**config.mk**
```make
export PLATFORM = asap7
export DESIGN_NAME = if_fetch_queue
export DESIGN_NICKNAME = d
export VERILOG_FILES = /design/src/rtl/if_fetch_queue.sv
export SDC_FILE = /design/constraint.sdc
export NUM_CORES = 1
export LEC_CHECK = 0
export BUFFER_PORTS_ARGS = -buffer_cell BUFx2_ASAP7_75t_R
export CAP_MARGIN = 20
export CORE_MARGIN = 1
export CORE_UTILIZATION = 54
export CORNER = BC
export DETAILED_ROUTE_END_ITERATION = 7
export PLACE_DENSITY = 0.8
export REMOVE_ABC_BUFFERS = 1
export SYNTH_ARGS = -nofsm -noshare
export SYNTH_HDL_FRONTEND = slang
export SYNTH_SLANG_ARGS = --single-unit
```
**constraint.sdc**
```tcl
# times in ps, capacitances in fF
create_clock -name clk -period 240 [get_ports clk]
set_clock_uncertainty 20 [all_clocks]
set_input_delay 72 -clock clk [delete_from_list [all_inputs] [get_ports clk]]
set_output_delay 72 -clock clk [all_outputs]
set_load 0.5 [all_outputs]
```
**src/rtl/if_fetch_queue.sv**
```systemverilog
// Decoupled instruction-fetch front end. It owns the PC, drives imem, and buffers
// up to DEPTH {inst, PC, PC+4} entries for ID behind a valid/ready handshake.
module if_fetch_queue #(
  parameter int              XLEN     = 32,
  parameter int              DEPTH    = 4,
  parameter logic [XLEN-1:0] RESET_PC = XLEN'(32'h0001_0000),
  parameter logic [31:0]     NOP_INST = 32'h0000_0013
) (
  input  logic                       clk,
  input  logic                       reset_x,
  output logic [XLEN-1:0]            o_imemAddr,
  input  logic [31:0]                i_imemInst,
  input  logic                       i_redirect,
  input  logic [XLEN-1:0]            i_redirectPC,
  output logic                       o_valid,
  input  logic                       i_ready,
  output logic [31:0]                o_inst,
  output logic [XLEN-1:0]            o_PC,
  output logic [XLEN-1:0]            o_PCPlus4,
  output logic [$clog2(DEPTH+1)-1:0] o_count,
  output logic                       o_full
);

  localparam int PW = $clog2(DEPTH);
  localparam int CW = $clog2(DEPTH + 1);

  logic [XLEN-1:0] pc;
  logic [PW-1:0]   rd_ptr;
  logic [PW-1:0]   wr_ptr;
  logic [CW-1:0]   count;

  logic [31:0]     inst_mem [DEPTH];
  logic [XLEN-1:0] pc_mem   [DEPTH];
  logic [XLEN-1:0] pc4_mem  [DEPTH];

  logic non_empty;
  logic pop;
  logic push;

  // A redirect suppresses both sides; a pop frees a slot for a same-cycle push when full.
  assign non_empty = (count != '0);
  assign pop       = non_empty & i_ready & ~i_redirect;
  assign push      = ~i_redirect & ((count < CW'(DEPTH)) | pop);

  assign o_imemAddr = pc;
  assign o_valid    = non_empty & ~i_redirect;
  assign o_count    = count;
  assign o_full     = (count == CW'(DEPTH));

  always_comb begin
    o_inst    = NOP_INST;
    o_PC      = '0;
    o_PCPlus4 = '0;
    if (non_empty) begin
      o_inst    = inst_mem[rd_ptr];
      o_PC      = pc_mem[rd_ptr];
      o_PCPlus4 = pc4_mem[rd_ptr];
    end
  end

  always_ff @(posedge clk) begin
    if (!reset_x) begin
      pc     <= RESET_PC;
      rd_ptr <= '0;
      wr_ptr <= '0;
      count  <= '0;
    end else if (i_redirect) begin
      pc     <= {i_redirectPC[XLEN-1:1], 1'b0};
      rd_ptr <= '0;
      wr_ptr <= '0;
      count  <= '0;
    end else begin
      if (push) begin
        pc     <= pc + XLEN'(4);
        wr_ptr <= wr_ptr + PW'(1);
      end
      if (pop) begin
        rd_ptr <= rd_ptr + PW'(1);
      end
      count <= count + CW'(push) - CW'(pop);
    end
  end

  // Storage carries no reset; occupancy alone decides which slots are meaningful.
  always_ff @(posedge clk) begin
    if (push) begin
      inst_mem[wr_ptr] <= i_imemInst;
      pc_mem[wr_ptr]   <= pc;
      pc4_mem[wr_ptr]  <= pc + XLEN'(4);
    end
  end

endmodule
```
**asap7_excerpts/config.mk**
```make
# Excerpt of asap7/config.mk
# The design's config.mk overrides what is set with ?=.
export DONT_USE_CELLS          = *x1p*_ASAP7* *xp*_ASAP7*
export DONT_USE_CELLS          += SDF* ICG*
export IO_PLACER_H             ?= M4
export IO_PLACER_V             ?= M5
export MIN_ROUTING_LAYER       ?= M2
export MIN_CLK_ROUTING_LAYER   ?= M4
export MAX_ROUTING_LAYER       ?= M7
```
**asap7_excerpts/tech.lef**
```lef
# Excerpt of asap7/lef/asap7_tech_1x_201209.lef
LAYER M2
  TYPE ROUTING ;
  DIRECTION HORIZONTAL ;
  WIDTH 0.018 ;
  PITCH 0.045 0.036 ;
END M2
LAYER M3
  TYPE ROUTING ;
  DIRECTION VERTICAL ;
  PITCH 0.036 ;
  WIDTH 0.018 ;
END M3
LAYER M4
  TYPE ROUTING ;
  DIRECTION HORIZONTAL ;
  PITCH 0.048 ;
  WIDTH 0.024 ;
END M4
LAYER M5
  TYPE ROUTING ;
  DIRECTION VERTICAL ;
  PITCH 0.048 ;
  WIDTH 0.024 ;
END M5
LAYER M6
  TYPE ROUTING ;
  DIRECTION HORIZONTAL ;
  PITCH 0.064 ;
  WIDTH 0.032 ;
END M6
LAYER M7
  TYPE ROUTING ;
  DIRECTION VERTICAL ;
  PITCH 0.064 ;
  WIDTH 0.032 ;
  TYPE ROUTING ;
  DIRECTION VERTICAL ;
END M7
# Excerpt of asap7/lef/asap7sc7p5t_28_R_1x_220121a.lef
SITE asap7sc7p5t
  CLASS CORE ;
  SIZE 0.054 BY 0.270 ;
END asap7sc7p5t
```
**asap7_excerpts/setRC.tcl**
```tcl
# Excerpt of asap7/setRC.tcl
# kohm/um and fF/um, for estimates until the routed wires are extracted.
set_layer_rc -layer M2 -resistance 4.62311E-02 -capacitance 1.84542E-01
set_layer_rc -layer M3 -resistance 3.63251E-02 -capacitance 1.53955E-01
set_layer_rc -layer M4 -resistance 2.03083E-02 -capacitance 1.89434E-01
set_layer_rc -layer M5 -resistance 1.93005E-02 -capacitance 1.71593E-01
set_layer_rc -layer M6 -resistance 1.18619E-02 -capacitance 1.76146E-01
set_layer_rc -layer M7 -resistance 1.25311E-02 -capacitance 1.47030E-01
set_wire_rc -signal -resistance 3.23151E-02 -capacitance 1.73323E-01
set_wire_rc -clock -resistance 5.13971E-02 -capacitance 1.44549E-01
```
**asap7_excerpts/cells.lib**
```liberty
/* Parts of the Liberty data used for synthesis and timing (excerpt, values as in the source). It
   holds, for a selection of cell families, the type with the most instances after synthesis of run
   1. Some cells of the worst setup path after layout of run 1 are included. Delay tables are given
   for some arcs of that path, cut to the rows and columns near its slews and loads. Units and
   nominal conditions, the same in each file, are given once. Everything else is left out. */
/* asap7/lib/NLDM/asap7sc7p5t_INVBUF_RVT_FF_nldm_220122.lib.gz */
library (asap7sc7p5t_INVBUF_RVT_FF_nldm_211120) {
  delay_model : table_lookup;
  capacitive_load_unit (1,ff);
  leakage_power_unit : "1pW";
  time_unit : "1ps";
  voltage_unit : "1V";
  nom_temperature : 0;
  nom_voltage : 0.77;
  operating_conditions (PVT_0P77V_0C) {
    process : 1;
    temperature : 0;
    voltage : 0.77;
  }
  lu_table_template (delay_template_7x7_x1) {
    variable_1 : input_net_transition;
    variable_2 : total_output_net_capacitance;
  }
  cell (BUFx2_ASAP7_75t_R) {
    area : 0.0729;
    pin (Y) {
      direction : output;
      function : "A";
      max_capacitance : 92.16;
      timing () {
        related_pin : "A";
        timing_sense : positive_unate;
        timing_type : combinational;
        cell_fall (delay_template_7x7_x1) {
          index_1 ("5, 10");
          index_2 ("1.44, 2.88, 5.76");
          values ( \
            "13.3951, 15.6055, 19.421", \
            "15.033, 17.2451, 21.0313" \
          );
        }
      }
    }
    pin (A) {
      direction : input;
      capacitance : 0.577042;
      rise_capacitance : 0.577042;
      fall_capacitance : 0.576706;
    }
  }
  cell (BUFx6f_ASAP7_75t_R) {
    area : 0.1458;
    pin (Y) {
      direction : output;
      function : "A";
      max_capacitance : 184.32;
      timing () {
        related_pin : "A";
        timing_sense : positive_unate;
        timing_type : combinational;
        cell_fall (delay_template_7x7_x1) {
          index_1 ("20, 40, 80");
          index_2 ("5.76, 11.52");
          values ( \
            "18.0847, 20.795", \
            "22.59, 25.426", \
            "28.9333, 31.9833" \
          );
        }
      }
    }
    pin (A) {
      direction : input;
      capacitance : 1.33316;
      rise_capacitance : 1.33316;
      fall_capacitance : 1.32962;
    }
  }
  cell (BUFx8_ASAP7_75t_R) {
    area : 0.17496;
    pin (Y) {
      direction : output;
      function : "A";
      max_capacitance : 368.64;
      timing () {
        related_pin : "A";
        timing_sense : positive_unate;
        timing_type : combinational;
        cell_fall (delay_template_7x7_x1) {
          index_1 ("5, 10, 20");
          index_2 ("5.76, 11.52");
          values ( \
            "18.1055, 20.7178", \
            "19.7393, 22.3462", \
            "23.2277, 25.8247" \
          );
        }
      }
    }
    pin (A) {
      direction : input;
      capacitance : 0.938203;
      rise_capacitance : 0.938203;
      fall_capacitance : 0.937541;
    }
  }
  cell (INVx1_ASAP7_75t_R) {
    area : 0.04374;
    leakage_power () {
      value : 32.6162;
    }
    pin (Y) {
      direction : output;
      function : "!A";
      max_capacitance : 46.08;
    }
    pin (A) {
      direction : input;
      capacitance : 0.683716;
      rise_capacitance : 0.683678;
      fall_capacitance : 0.683716;
    }
  }
}
/* asap7/lib/NLDM/asap7sc7p5t_OA_RVT_FF_nldm_211120.lib.gz */
library (asap7sc7p5t_OA_RVT_FF_nldm_211120) {
  lu_table_template (delay_template_7x7_x1) {
    variable_1 : input_net_transition;
    variable_2 : total_output_net_capacitance;
  }
  cell (OA211x2_ASAP7_75t_R) {
    area : 0.11664;
    pin (Y) {
      direction : output;
      function : "(A1 * B * C) + (A2 * B * C)";
      max_capacitance : 92.16;
      timing () {
        related_pin : "A2";
        timing_sense : positive_unate;
        timing_type : combinational;
        cell_fall (delay_template_7x7_x1) {
          index_1 ("10, 20");
          index_2 ("1.44, 2.88");
          values ( \
            "23.5575, 26.3436", \
            "26.6167, 29.4031" \
          );
        }
      }
    }
    pin (A1) {
      direction : input;
      capacitance : 0.541166;
      rise_capacitance : 0.536639;
      fall_capacitance : 0.541166;
    }
    pin (A2) {
      direction : input;
      capacitance : 0.570419;
      rise_capacitance : 0.570067;
      fall_capacitance : 0.570419;
    }
    pin (B) {
      direction : input;
      capacitance : 0.437017;
      rise_capacitance : 0.437017;
      fall_capacitance : 0.430291;
    }
    pin (C) {
      direction : input;
      capacitance : 0.447261;
      rise_capacitance : 0.447261;
      fall_capacitance : 0.439142;
    }
  }
  cell (OA21x2_ASAP7_75t_R) {
    area : 0.10206;
    leakage_power () {
      value : 118.393;
    }
    pin (Y) {
      direction : output;
      function : "(A1 * B) + (A2 * B)";
      max_capacitance : 92.16;
      timing () {
        related_pin : "A2";
        timing_sense : positive_unate;
        timing_type : combinational;
        cell_fall (delay_template_7x7_x1) {
          index_1 ("5, 10");
          index_2 ("1.44, 2.88");
          values ( \
            "16.8908, 19.3758", \
            "18.2879, 20.7219" \
          );
        }
      }
    }
    pin (A1) {
      direction : input;
      capacitance : 0.618357;
      rise_capacitance : 0.61012;
      fall_capacitance : 0.618357;
    }
    pin (A2) {
      direction : input;
      capacitance : 0.64849;
      rise_capacitance : 0.64849;
      fall_capacitance : 0.648421;
    }
    pin (B) {
      direction : input;
      capacitance : 0.636321;
      rise_capacitance : 0.636321;
      fall_capacitance : 0.629252;
    }
  }
}
/* asap7/lib/NLDM/asap7sc7p5t_SIMPLE_RVT_FF_nldm_211120.lib.gz */
library (asap7sc7p5t_SIMPLE_RVT_FF_nldm_250407) {
  cell (NAND2x1_ASAP7_75t_R) {
    area : 0.08748;
    cell_leakage_power : 73.0228;
    leakage_power () {
      value : 73.0228;
    }
    pin (Y) {
      direction : output;
      function : "(!A) + (!B)";
      max_capacitance : 46.08;
    }
    pin (A) {
      direction : input;
      capacitance : 1.07898;
      rise_capacitance : 1.07898;
      fall_capacitance : 1.04531;
    }
    pin (B) {
      direction : input;
      capacitance : 1.08055;
      rise_capacitance : 1.07894;
      fall_capacitance : 1.08055;
    }
  }
}
/* asap7/lib/NLDM/asap7sc7p5t_SEQ_RVT_FF_nldm_220123.lib */
library (asap7sc7p5t_SEQ_RVT_FF_nldm_220123) {
  lu_table_template (delay_template_7x7) {
    variable_1 : input_net_transition;
    variable_2 : total_output_net_capacitance;
  }
  cell (DFFHQNx1_ASAP7_75t_R) {
    area : 0.2916;
    leakage_power () {
      value : 150.698;
    }
    pin (QN) {
      direction : output;
      function : "IQN";
      max_capacitance : 46.08;
    }
    pin (CLK) {
      direction : input;
      capacitance : 0.52201;
      rise_capacitance : 0.517449;
      fall_capacitance : 0.52201;
    }
    pin (D) {
      direction : input;
      capacitance : 0.62135;
      rise_capacitance : 0.62135;
      fall_capacitance : 0.619256;
    }
    ff (IQN,IQNN) {
      clocked_on : "CLK";
      next_state : "!D";
    }
  }
  cell (DFFHQNx3_ASAP7_75t_R) {
    area : 0.32076;
    pin (QN) {
      direction : output;
      function : "IQN";
      max_capacitance : 92.16;
      timing () {
        related_pin : "CLK";
        timing_sense : non_unate;
        timing_type : rising_edge;
        cell_fall (delay_template_7x7) {
          index_1 ("5, 10, 20, 40");
          index_2 ("5.76, 11.52");
          values ( \
            "54.5272, 62.8761", \
            "56.0784, 64.429", \
            "58.8273, 67.1793", \
            "62.7642, 71.1176" \
          );
        }
      }
    }
    pin (CLK) {
      direction : input;
      capacitance : 0.522174;
      rise_capacitance : 0.518012;
      fall_capacitance : 0.522174;
    }
    pin (D) {
      direction : input;
      capacitance : 0.621641;
      rise_capacitance : 0.621641;
      fall_capacitance : 0.619516;
    }
    ff (IQN,IQNN) {
      clocked_on : "CLK";
      next_state : "!D";
    }
  }
}
```
=== Use of the excerpt's cells after synthesis of run 1 ===
{| class="wikitable"
|+ Instances and area
! cell !! count !! area (µm²)
|-
| DFFHQNx1 || 412 || 120.139
|-
| NAND2x1 || 310 || 27.119
|-
| OA21x2 || 247 || 25.209
|-
| INVx1 || 228 || 9.973
|-
| OA211x2 || 194 || 22.628
|-
| BUFx2 || 176 || 12.830
|-
| other types (24) || 669 || 63.394
|-
| total || 2236 || 281.292
|}

=== Worst setup path after layout of run 1, arc by arc ===
Extracted parasitics: loads include the wires, and delays are computed at the effective capacitance, not at the whole load.

* Kind: register to output
* Launch clock arrival: 70.5 ps

{| class="wikitable"
|+ Arcs
! cell !! arc !! edge in and out !! wire delay to the input (ps) !! slew at the input (ps) !! fanout !! output load (fF) !! cell delay (ps) !! output arrival (ps)
|-
| DFFHQNx3 || CLK to QN || rise to fall || 0.0 || 16.3 || 4 || 5.78 || 57.7 || 128.2
|-
| BUFx6f || A to Y || fall to fall || 0.4 || 27.8 || 6 || 11.42 || 20.4 || 149.0
|-
| BUFx6f || A to Y || fall to fall || 4.9 || 21.5 || 3 || 6.01 || 18.0 || 171.9
|-
| BUFx8 || A to Y || fall to fall || 1.3 || 10.3 || 9 || 7.51 || 20.3 || 193.5
|-
| OA211x2 || A2 to Y || fall to fall || 1.4 || 11.9 || 1 || 0.69 || 22.7 || 217.6
|-
| OA21x2 || A2 to Y || fall to fall || 0.1 || 9.2 || 1 || 1.06 || 17.4 || 235.1
|-
| BUFx2 || A to Y || fall to fall || 0.1 || 7.1 || 1 || 0.72 || 13.0 || 248.2
|}

* Data arrival time: 248.3 ps
* Data required time: 148.0 ps
* Setup slack: -100.3 ps

==> results.py, run 1 <==
metrics = {
    "placement": {
        "dpl.hpwl_mm": 4.32,
        "place_ws_ps": -22.1,
        "globalplace.congestion": 0.559,
        "io_buffers": 196,
        "dp_cells": 2590,
    },
    "status": {
        "status": "finished, violations left",
        "violations": "negative setup slack",
    },
    "sta": {
        "slew_violations": 0,
        "max_freq_mhz": 2940,
        "slew_headroom_pct": 77.7,
        "holdWs_ps": 3.66,
        "finalHoldViolations": 0,
        "fin_crit_ps": 340,
        "worst_slack_ps": -100,
        "tightest_slew_ps": 71.4,
        "finalSetupViolations": 202,
        "fin_crit_sh_pct": 142,
        "grt_setup_unrepaired": "yes",
    },
    "global_route": {
        "grt_first_pass_wirelength_mm": 10.0,
        "gr-total-overflow": 0,
        "grt_max_degree": 39,
        "grt_pass1_vias": 19307,
        "track_usage_pct": 12.5,
    },
    "min_path": {
        "hp-start": "i_redirectPC[19]",
        "hp-class": "in -> reg",
        "hold_end": "o_imemAddr[19]",
        "min_path_cells": 3,
    },
    "critical_path": {
        "crit_type": "reg -> out",
        "worst_setup_path_end_kind": "output port",
        "reg2reg_to": "pc4_mem[0][25]",
        "crit_fanout": 9,
        "r2r_slack_ps": -7,
        "r2r_cells": 6,
        "cp.required_ps": 148,
        "worstPathArrival_ps": 248,
        "reg2reg_from": "o_imemAddr[5]",
        "startpoint_type": "register",
    },
    "floorplan": {
        "dieArea_sq_um": 616,
        "die_h_um": 24.8,
        "start_util_pct": 54.4,
        "die_x_um": 24.8,
        "fp.coreArea_sq_um": 517,
        "num_rows": 84,
        "ioPinCount": 201,
    },
    "synth": {
        "syn-cell-area_sq_um": 281,
        "syn_inst": 2236,
        "synth.top_cell.area_share_pct": 42.7,
        "ys.warnings.count": 1,
        "synth_area_leader_cell": "DFFHQNx1",
        "ys_ff_latch": 412,
        "synth.distinct_cells": 30,
        "yosys-top-cells-area": "DFFHQNx1 43%, NAND2x1 9.6%, OA21x2 9.0%",
        "yosysSeqAreaShare_pct": 42.7,
        "avgSynthCellArea_sq_um": 0.126,
    },
    "detailed_routing": {
        "routed-via-count": 21400,
        "drt_iter0_drc": 610,
        "final_antenna_net_count": 0,
        "drc": 0,
        "wl_m2_mm": 2.38,
        "wirelength_mm": 6.83,
        "m3_length_mm": 3.38,
        "routed.top_layer": "M5",
        "wl_m4_um": 888,
        "vias_per_cell": 7.66,
        "drtPass1Iterations": 4,
        "wire_per_inst_um": 2.44,
    },
    "clock_tree": {
        "h-tree-depth": 1,
        "clk_latency_ps": 74,
        "cts_tree": "built",
        "numCtsBuffers": 22,
        "clockBufferDepth": 3,
        "root_buffer": "BUFx8",
        "clkTransAtPathRegs_ps": 19,
        "cts.sinks": 412,
    },
    "power_and_ir_drop": {
        "cell_internal_pwr_mw": 5.19,
        "p_per_area_nw_per_um2": 20500,
        "power.switching_mw": 1.80,
        "ir_worst_vdd_uv": 7690,
        "pwr-share-comb_pct": 21.6,
        "p_clk_share_pct": 28.2,
        "leakage_nw": 258,
        "netSwitchingFraction_pct": 25.7,
        "seq_power_share_pct": 50.2,
    },
    "finish": {
        "layout-drive-gt1-share_pct": 47.4,
        "n_fill_cell": 2429,
        "area_growth_pct": 21.0,
        "final_cells": 2795,
        "fin_nets": 2680,
        "layout_commonest_cell": "DFFHQNx1",
        "final_cell_mix": "409 x DFFHQNx1, 300 x NAND2x1, 247 x OA21x2",
        "antenna-diode-count": 0,
    },
    "flow_run": {
        "maxCapViolCount": 0,
    },
}
## layer usage
metal	vias up	GRT usage (%)
M4	169	3.11
M2	11583	28.9
M3	1498	26.2
M7	-	0
M1	8150	-
M5	0	2.27
M6	0	0
## kinds of logic after synthesis
kind of cell           synth area share [%]
AO/OA/AOI/OAI                          26.5
AND/OR/NAND/NOR                        21.0
flip-flops                             42.7
buffers and inverters                  8.23
XOR/XNOR                               1.49
other                                0.0155
## state kept, by name (all words and copies together), names as in the netlist, named ones only
| signal | cells |
|---|---|
| inst_mem | 128 |
| pc_mem | 123 |
| pc4_mem | 121 |
| o_imemAddr | 31 |
| o_count | 3 |
| rd_ptr | 2 |
| wr_ptr | 2 |
## worst max-delay path by stage
stage | endpoint | cells after the start | slack (ps)
6_report | o_inst[30] | 6 | -100
4_1_cts | o_inst[24] | 7 | -94
2_1_floorplan | o_PCPlus4[1] | 2 | -827
5_1_grt | o_inst[30] | 6 | -104
3_5_place_dp | pc4_mem[3][28] | 8 | -22
3_3_place_gp | o_PCPlus4[8] | 6 | -24
## synthesized netlist by cell type
cell type	n
AND2x2	127
AND3x1	16
AND4x1	2
AND5x1	1
AO21x1	227
AO221x1	1
AO222x2	2
AO22x1	27
AO31x2	4
AO32x1	8
AOI21x1	2
BUFx2	176
BUFx3	4
DFFHQNx1	412
INVx1	228
NAND2x1	310
NOR2x1	119
NOR3x1	1
OA211x2	194
OA21x2	247
OAI21x1	7
OR2x2	17
OR3x1	56
OR3x2	2
OR4x1	15
OR5x1	4
TIELOx1	1
XNOR2x1	2
XNOR2x2	22
XOR2x2	2
## final cells by class
type	count	area, sq um	share of cell area (%)
clock buffer	34	8.84	2.60
clock inverter	5	0.642	0.188
inverter	228	10.9	3.20
multi-input combinational	1416	140	41.1
sequential	412	120	35.3
tap	168	4.90	1.44
tie	3	0.131	0.0386
timing repair buffer	529	55.0	16.2
## critical path, cell delays in order, from the launching register on
cell	delay (ps)
DFFHQNx3	58
BUFx6f	20
BUFx6f	18
BUFx8	20
OA211x2	23
OA21x2	17
BUFx2	13
## timing repair
action                                  4_1_cts  5_1_grt
hold endpoints to repair                     97        1
setup buffers                                71       34
cloned                                       11       25
endpoints found under the setup margin      173      324
hold buffers                                 33        1
resized for setup                           162       95
pin swaps                                    34       50
## power by group through the flow
| stage | sequential [mW] | clock, mW | combinational (mW) |
|---|---|---|---|
| after floorplan | 3.57 | 0 | 1.21 |
| after global placement | 3.58 | 0 | 1.38 |
| after CTS | 3.51 | 1.97 | 1.47 |
| after global routing | 3.53 | 2.04 | 1.57 |
| after detailed placement | 3.59 | 0 | 1.40 |
| final | 3.51 | 1.97 | 1.51 |
## metrics by stage
stage | util [%] | power (mW) | setup TNS (ps) | cell area, sq um
2_1_floorplan | - | 4.78 | -160859 | 268
3_3_place_gp | 59.3 | 4.96 | -5185 | 307
3_5_place_dp | 59.3 | 4.99 | -5502 | 307
4_1_cts | 63.9 | 6.96 | -8680 | 330
5_1_grt | 65.9 | 7.14 | -10560 | 340
6_report | 65.9 | 6.99 | -9297 | 340
Note: power is estimated with default switching activity, not from simulation.
==> run 2: changes to the inputs <==
--- a/config.mk
+++ b/config.mk
@@ -5,13 +5,15 @@
 export SDC_FILE = /design/constraint.sdc
 export NUM_CORES = 1
 export LEC_CHECK = 0
-export BUFFER_PORTS_ARGS = -buffer_cell BUFx2_ASAP7_75t_R
+export BUFFER_PORTS_ARGS = -buffer_cell BUFx3_ASAP7_75t_R
 export CAP_MARGIN = 20
+export CELL_PAD_IN_SITES_DETAIL_PLACEMENT = 2
+export CELL_PAD_IN_SITES_GLOBAL_PLACEMENT = 2
 export CORE_MARGIN = 1
-export CORE_UTILIZATION = 54
+export CORE_UTILIZATION = 35
 export CORNER = BC
 export DETAILED_ROUTE_END_ITERATION = 7
-export PLACE_DENSITY = 0.8
+export PLACE_DENSITY = 0.79
 export REMOVE_ABC_BUFFERS = 1
 export SYNTH_ARGS = -nofsm -noshare
 export SYNTH_HDL_FRONTEND = slang
==> run 2 against run 1 <==
  * The flow still finishes with violations (negative setup slack)
  * Design area increased by 4.3%
  * Critical path depth unchanged
  * Register-to-register slack got worse by 8 ps
  * First-iteration DRC count decreased by 36%
  * Via count rose by 4.1%
  * Die area grew 49%
  * Largest power group unchanged
==> results.py, run 2 (synthesis results as in run 1) <==
metrics = {
    "placement": {
        "place_area_sq_um": 315,
        "place_ws_ps": -26.3,
        "dp_cells": 2706,
        "dpl.hpwl_mm": 5.51,
        "io_buffers": 196,
        "globalplace.congestion": 0.567,
    },
    "floorplan": {
        "die_x_um": 30.3,
        "num_rows": 104,
        "fp.coreArea_sq_um": 795,
        "ioPinCount": 201,
        "start_util_pct": 35.4,
        "dieArea_sq_um": 921,
        "die_h_um": 30.3,
    },
    "finish": {
        "largestRegisters": "inst_mem: 128 flops, pc_mem: 123 flops, pc4_mem: 121 flops",
        "antenna-diode-count": 0,
        "stdcell_area_sq_um": 355,
        "final_cells": 2952,
        "largest_reg_flops": 128,
        "regMostFlops": "inst_mem",
        "layout_commonest_cell": "DFFHQNx1",
        "final_cell_mix": "408 x DFFHQNx1, 380 x BUFx3, 300 x NAND2x1",
        "fin_nets": 2745,
        "layout-drive-gt1-share_pct": 49.2,
        "area_growth_pct": 26.1,
    },
    "power_and_ir_drop": {
        "ir_worst_vdd_uv": 7260,
        "p_per_area_nw_per_um2": 20500,
        "leakage_nw": 274,
    },
    "global_route": {
        "grt_pass1_vias": 20821,
        "track_usage_pct": 9.98,
        "gr-total-overflow": 0,
        "grt_max_degree": 35,
        "grt_first_pass_wirelength_mm": 11.8,
    },
    "critical_path": {
        "startpoint_type": "register",
        "worst_setup_path_end_kind": "output port",
        "critPathMostFrequentCell": "BUFx12f",
        "worstPathCellList": "BUFx12f > BUFx12f > NAND2x1 > OA211x2 > OA21x2 > BUFx3",
        "cp.required_ps": 148,
        "worstPathArrival_ps": 263,
        "crit_slowest_cell": "DFFHQNx3",
        "crit_path_max_incr_delay_ps": 59,
        "crit_fanout": 32,
        "crit_type": "reg -> out",
    },
    "min_path": {
        "hp-class": "in -> reg",
    },
    "sta": {
        "finalSetupViolations": 249,
        "fin_crit_sh_pct": 148,
        "tightest_slew_ps": 76.5,
        "worst_slack_ps": -115,
        "slew_headroom_pct": 76.1,
        "holdWs_ps": 4.41,
        "fin_crit_ps": 355,
        "slew_violations": 0,
        "max_freq_mhz": 2820,
        "grt_setup_unrepaired": "yes",
        "finalHoldViolations": 0,
    },
    "flow_run": {
        "maxCapViolCount": 0,
    },
    "clock_tree": {
        "numCtsBuffers": 24,
        "h-tree-depth": 1,
        "clockBufferDepth": 3,
        "cts_tree": "built",
        "cts.sinks": 412,
        "clkTransAtPathRegs_ps": 16,
        "clk_latency_ps": 74,
        "root_buffer": "BUFx8",
    },
    "detailed_routing": {
        "vias_per_cell": 7.54,
        "drt_iter0_drc": 388,
        "final_antenna_net_count": 0,
        "drtPass1Iterations": 4,
        "wirelength_mm": 8.71,
        "wire_per_inst_um": 2.95,
        "drc": 0,
        "routed-via-count": 22270,
    },
    "status": {
        "violations": "negative setup slack",
        "status": "finished, violations left",
    },
}
[run 2: cell count changes in the layout (fill, tap and decap cells not counted), sizes merged]
cell,before,now
BUF,563,629
INV,232,230
[run 2: final cells by class]
| cell class | instances | area, sq um |
|---|---|---|
| tie cells | 3 | 0.131 |
| clock buffers | 37 | 9.93 |
| fillers | 4743 | 440 |
| repair buffers | 592 | 64.7 |
| flip-flops and latches | 412 | 120 |
| multi-input cells | 1416 | 141 |
| inverters | 228 | 11.1 |
| clock inverters | 3 | 0.467 |
| well taps | 261 | 7.61 |
[run 2: routing by layer]
| layer | vias up | global-route usage (%) | share of wire (%) | wire [um] |
|---|---|---|---|---|
| M1 | 8281 | - | - | - |
| M2 | 12842 | 23.5 | 40 | 3470 |
| M3 | 992 | 21.3 | 51 | 4470 |
| M4 | 151 | 1.88 | 7.2 | 623 |
| M5 | 2 | 1.41 | 1.7 | 148 |
| M6 | 2 | 0 | 0 | 0 |
| M7 | - | 0 | 0 | 0 |
[run 2: worst paths after layout]
| check | start | endpoint | slack, ps | cells past startpoint |
|---|---|---|---|---|
| setup / recovery | register | o_inst[17] | -115 | 6 |
| setup reg to reg | o_imemAddr[9] | o_imemAddr[25] | -16 | 8 |
| hold reg to reg | inst_mem[3][19] | inst_mem[3][19] | 25 | 2 |
| hold / removal | i_imemInst[1] | inst_mem[2][1] | 4 | 3 |
[run 2: report_power, final]
group / total (mW) / internal [mW] / switching, mW
logic: 1.61 / 0.976 / 0.629
registers: 3.53 / 3.23 / 0.298
clock network: 2.13 / 1.17 / 0.965
[run 2: critical path: cells and delay by family (launching register included)]
kind / cells / cell delay, ps
simple gates: 1 / 15
flops: 1 / 59
compound gates: 2 / 37
buf+inv: 3 / 52
[run 2: metrics by stage]
stage          utilization [%]  TNS (ps)  power, mW
6_report                  44.7    -10584       7.26
5_1_grt                   44.7    -12194       7.44
4_1_cts                   41.9     -9823       7.19
3_5_place_dp              39.6     -6574       5.07
3_3_place_gp              39.6     -6001       5.03
2_1_floorplan                -   -160859       4.78
[run 2: what timing repair did]
action,in CTS,in global routing
hold buffers,59,3
resized for setup,97,171
pin swaps,3,79
hold endpoints to repair,114,4
setup buffers,2,117
endpoints found under the setup margin,158,258
cloned,3,27
==> run 3: changes to the inputs <==
--- a/config.mk
+++ b/config.mk
@@ -14,6 +14,7 @@
 export CORNER = BC
 export DETAILED_ROUTE_END_ITERATION = 7
 export PLACE_DENSITY = 0.79
+export RECOVER_POWER = 100
 export REMOVE_ABC_BUFFERS = 1
 export SYNTH_ARGS = -nofsm -noshare
 export SYNTH_HDL_FRONTEND = slang
==> run 3 against run 2 <==
  * The flow still finishes with violations (negative setup slack)
  * Die area is the same
  * First-iteration DRC count fell by 0.77%
  * Clock-buffer cell count is the same
  * Critical path depth did not move
  * Core utilization is 0.064 points lower
  * Wire length up 0.13%
  * Fmax barely moved
  * Flip-flop and latch count stayed put
  * Worst hold slack improved by 0.19 ps
  * Global-route usage stayed put
  * Critical path type unchanged
  * Combinational power about the same
  * Design area decreased by 0.14%
==> results.py, run 3 (synthesis results as in run 1) <==
metrics = {
    "status": {
        "status": "finished, violations left",
        "violations": "negative setup slack",
    },
    "finish": {
        "antenna-diode-count": 0,
        "final_cells": 2952,
        "fin_util_pct": 44.6,
        "fin_nets": 2745,
        "multi_input_area_sq_um": 141,
        "layout-drive-gt1-share_pct": 49.1,
        "final_cell_mix": "408 x DFFHQNx1, 371 x BUFx3, 300 x NAND2x1",
        "largest_reg_flops": 128,
        "n_fill_cell": 4749,
        "largestRegisters": "inst_mem: 128 flops, pc_mem: 123 flops, pc4_mem: 121 flops",
        "stdcell_area_sq_um": 354,
        "area_growth_pct": 26.0,
        "final-seq-area_sq_um": 120,
        "regMostFlops": "inst_mem",
        "layout_commonest_cell": "DFFHQNx1",
    },
    "clock_tree": {
        "cts_tree": "built",
        "cts.sinks": 412,
        "clk_latency_ps": 74,
        "clkTransAtPathRegs_ps": 16,
        "h-tree-depth": 1,
        "clockBufferDepth": 3,
        "root_buffer": "BUFx8",
        "numCtsBuffers": 24,
    },
    "power_and_ir_drop": {
        "leakage_nw": 273,
        "ir_worst_vdd_uv": 7250,
        "power.switching_mw": 1.89,
        "p_total_mw": 7.26,
        "netSwitchingFraction_pct": 26.0,
        "pwr-share-comb_pct": 22.1,
        "p_per_area_nw_per_um2": 20500,
        "p_clk_share_pct": 29.3,
        "cell_internal_pwr_mw": 5.37,
        "seq_power_share_pct": 48.6,
    },
    "sta": {
        "finalSetupViolations": 448,
        "finalHoldViolations": 0,
        "holdWs_ps": 4.61,
        "fin_crit_ps": 355,
        "tightest_slew_ps": 83.2,
        "fin_tns_setup_ps": -12413,
        "slew_violations": 0,
        "fin_crit_sh_pct": 148,
        "max_freq_mhz": 2820,
        "slew_headroom_pct": 74.0,
        "grt_setup_unrepaired": "yes",
        "worst_slack_ps": -115,
    },
    "global_route": {
        "gr-total-overflow": 0,
        "grt_max_degree": 35,
        "grt_pass1_vias": 20821,
        "track_usage_pct": 9.98,
        "grt_first_pass_wirelength_mm": 11.8,
    },
    "critical_path": {
        "reg2reg_to": "pc4_mem[1][29]",
        "worstPathCellList": "BUFx12f > BUFx12f > NAND2x1 > OA211x2 > OA21x2 > BUFx3",
        "r2r_slack_ps": -19,
        "worstPathArrival_ps": 263,
        "crit_fanout": 32,
        "crit_type": "reg -> out",
        "crit_end": "o_inst[17]",
        "worst_setup_path_end_kind": "output port",
        "reg2reg_from": "o_count[2]",
        "crit_path_max_incr_delay_ps": 59,
        "r2r_cells": 10,
        "critPathMostFrequentCell": "BUFx12f",
        "crit_slowest_cell": "DFFHQNx3",
        "cp.required_ps": 148,
        "startpoint_type": "register",
    },
    "detailed_routing": {
        "routed-via-count": 22281,
        "drtPass1Iterations": 4,
        "wire_per_inst_um": 2.96,
        "vias_per_cell": 7.55,
        "m3_length_mm": 4.48,
        "wl_m4_um": 610,
        "drc": 0,
        "wirelength_mm": 8.72,
        "drt_iter0_drc": 385,
        "final_antenna_net_count": 0,
        "wl_m2_mm": 3.49,
    },
    "placement": {
        "dpl.hpwl_mm": 5.51,
        "place_area_sq_um": 315,
        "io_buffers": 196,
        "globalplace.congestion": 0.567,
        "dp_cells": 2706,
        "place_ws_ps": -26.3,
    },
    "floorplan": {
        "fp.coreArea_sq_um": 795,
        "die_h_um": 30.3,
        "dieArea_sq_um": 921,
        "start_util_pct": 35.4,
        "num_rows": 104,
        "ioPinCount": 201,
        "die_x_um": 30.3,
    },
    "flow_run": {
        "maxCapViolCount": 0,
    },
    "min_path": {
        "hp-start": "i_imemInst[9]",
        "hp-class": "in -> reg",
    },
}
run 3: changes by cell type in the layout (fill, tap and decap cells not counted):
| cell | before | now |
|---|---|---|
| BUFx2 | 66 | 77 |
| BUFx3 | 380 | 371 |
| BUFx6f | 96 | 91 |
| BUFx4f | 11 | 14 |
| AND3x1 | 13 | 14 |
| AND3x4 | 2 | 1 |
| OR3x1 | 52 | 53 |
| OR3x2 | 6 | 5 |
| OR4x1 | 12 | 13 |
| OR4x2 | 3 | 2 |
run 3: how the worst min path moves through the flow:
stage,cells after the start,slack [ps],end
6_report,3,5,inst_mem[2][9]
5_1_grt,3,0.6,inst_mem[2][30]
4_1_cts,3,0.03,inst_mem[2][9]
3_5_place_dp,2,25,inst_mem[3][17]
3_3_place_gp,2,25,pc4_mem[3][11]
2_1_floorplan,2,24,pc4_mem[3][10]
run 3: per-layer routing:
metal  part of all wire (%)  up-vias  GRT usage, %
M6                        0        0             0
M5                      1.7        0          1.41
M3                       51      963          21.3
M2                       40    12889          23.5
M4                      7.0      149          1.88
M7                        0        -             0
M1                        -     8280             -
run 3: worst max-delay path, delay by kind of cell, from the launching register on:
family	cells	cell delay, ps
and+or+nand+nor	1	15
buffers and inverters	3	52
DFF	1	59
AOI/OAI and AO/OA	2	37
run 3: power by group through the flow:
stage | clock, mW | combinational [mW] | sequential, mW
6_report | 2.13 | 1.60 | 3.53
5_1_grt | 2.22 | 1.68 | 3.54
4_1_cts | 2.15 | 1.52 | 3.52
3_5_place_dp | 0 | 1.48 | 3.59
3_3_place_gp | 0 | 1.45 | 3.58
2_1_floorplan | 0 | 1.21 | 3.57
run 3: layout make-up:
type	instances	area share (%)
sequential	412	33.9
multi-input combinational	1416	39.7
clock buffer	37	2.80
timing repair buffer	592	18.2
tie	3	0.0370
inverter	228	3.13
tap	261	2.15
clock inverter	3	0.132
run 3: repair_timing:
action,in CTS,in global routing
setup buffers,2,117
gates resized for setup,97,171
pin swaps,3,79
hold buffers,59,3
setup endpoints to repair,158,258
hold endpoints to repair,114,4
cloned,3,27
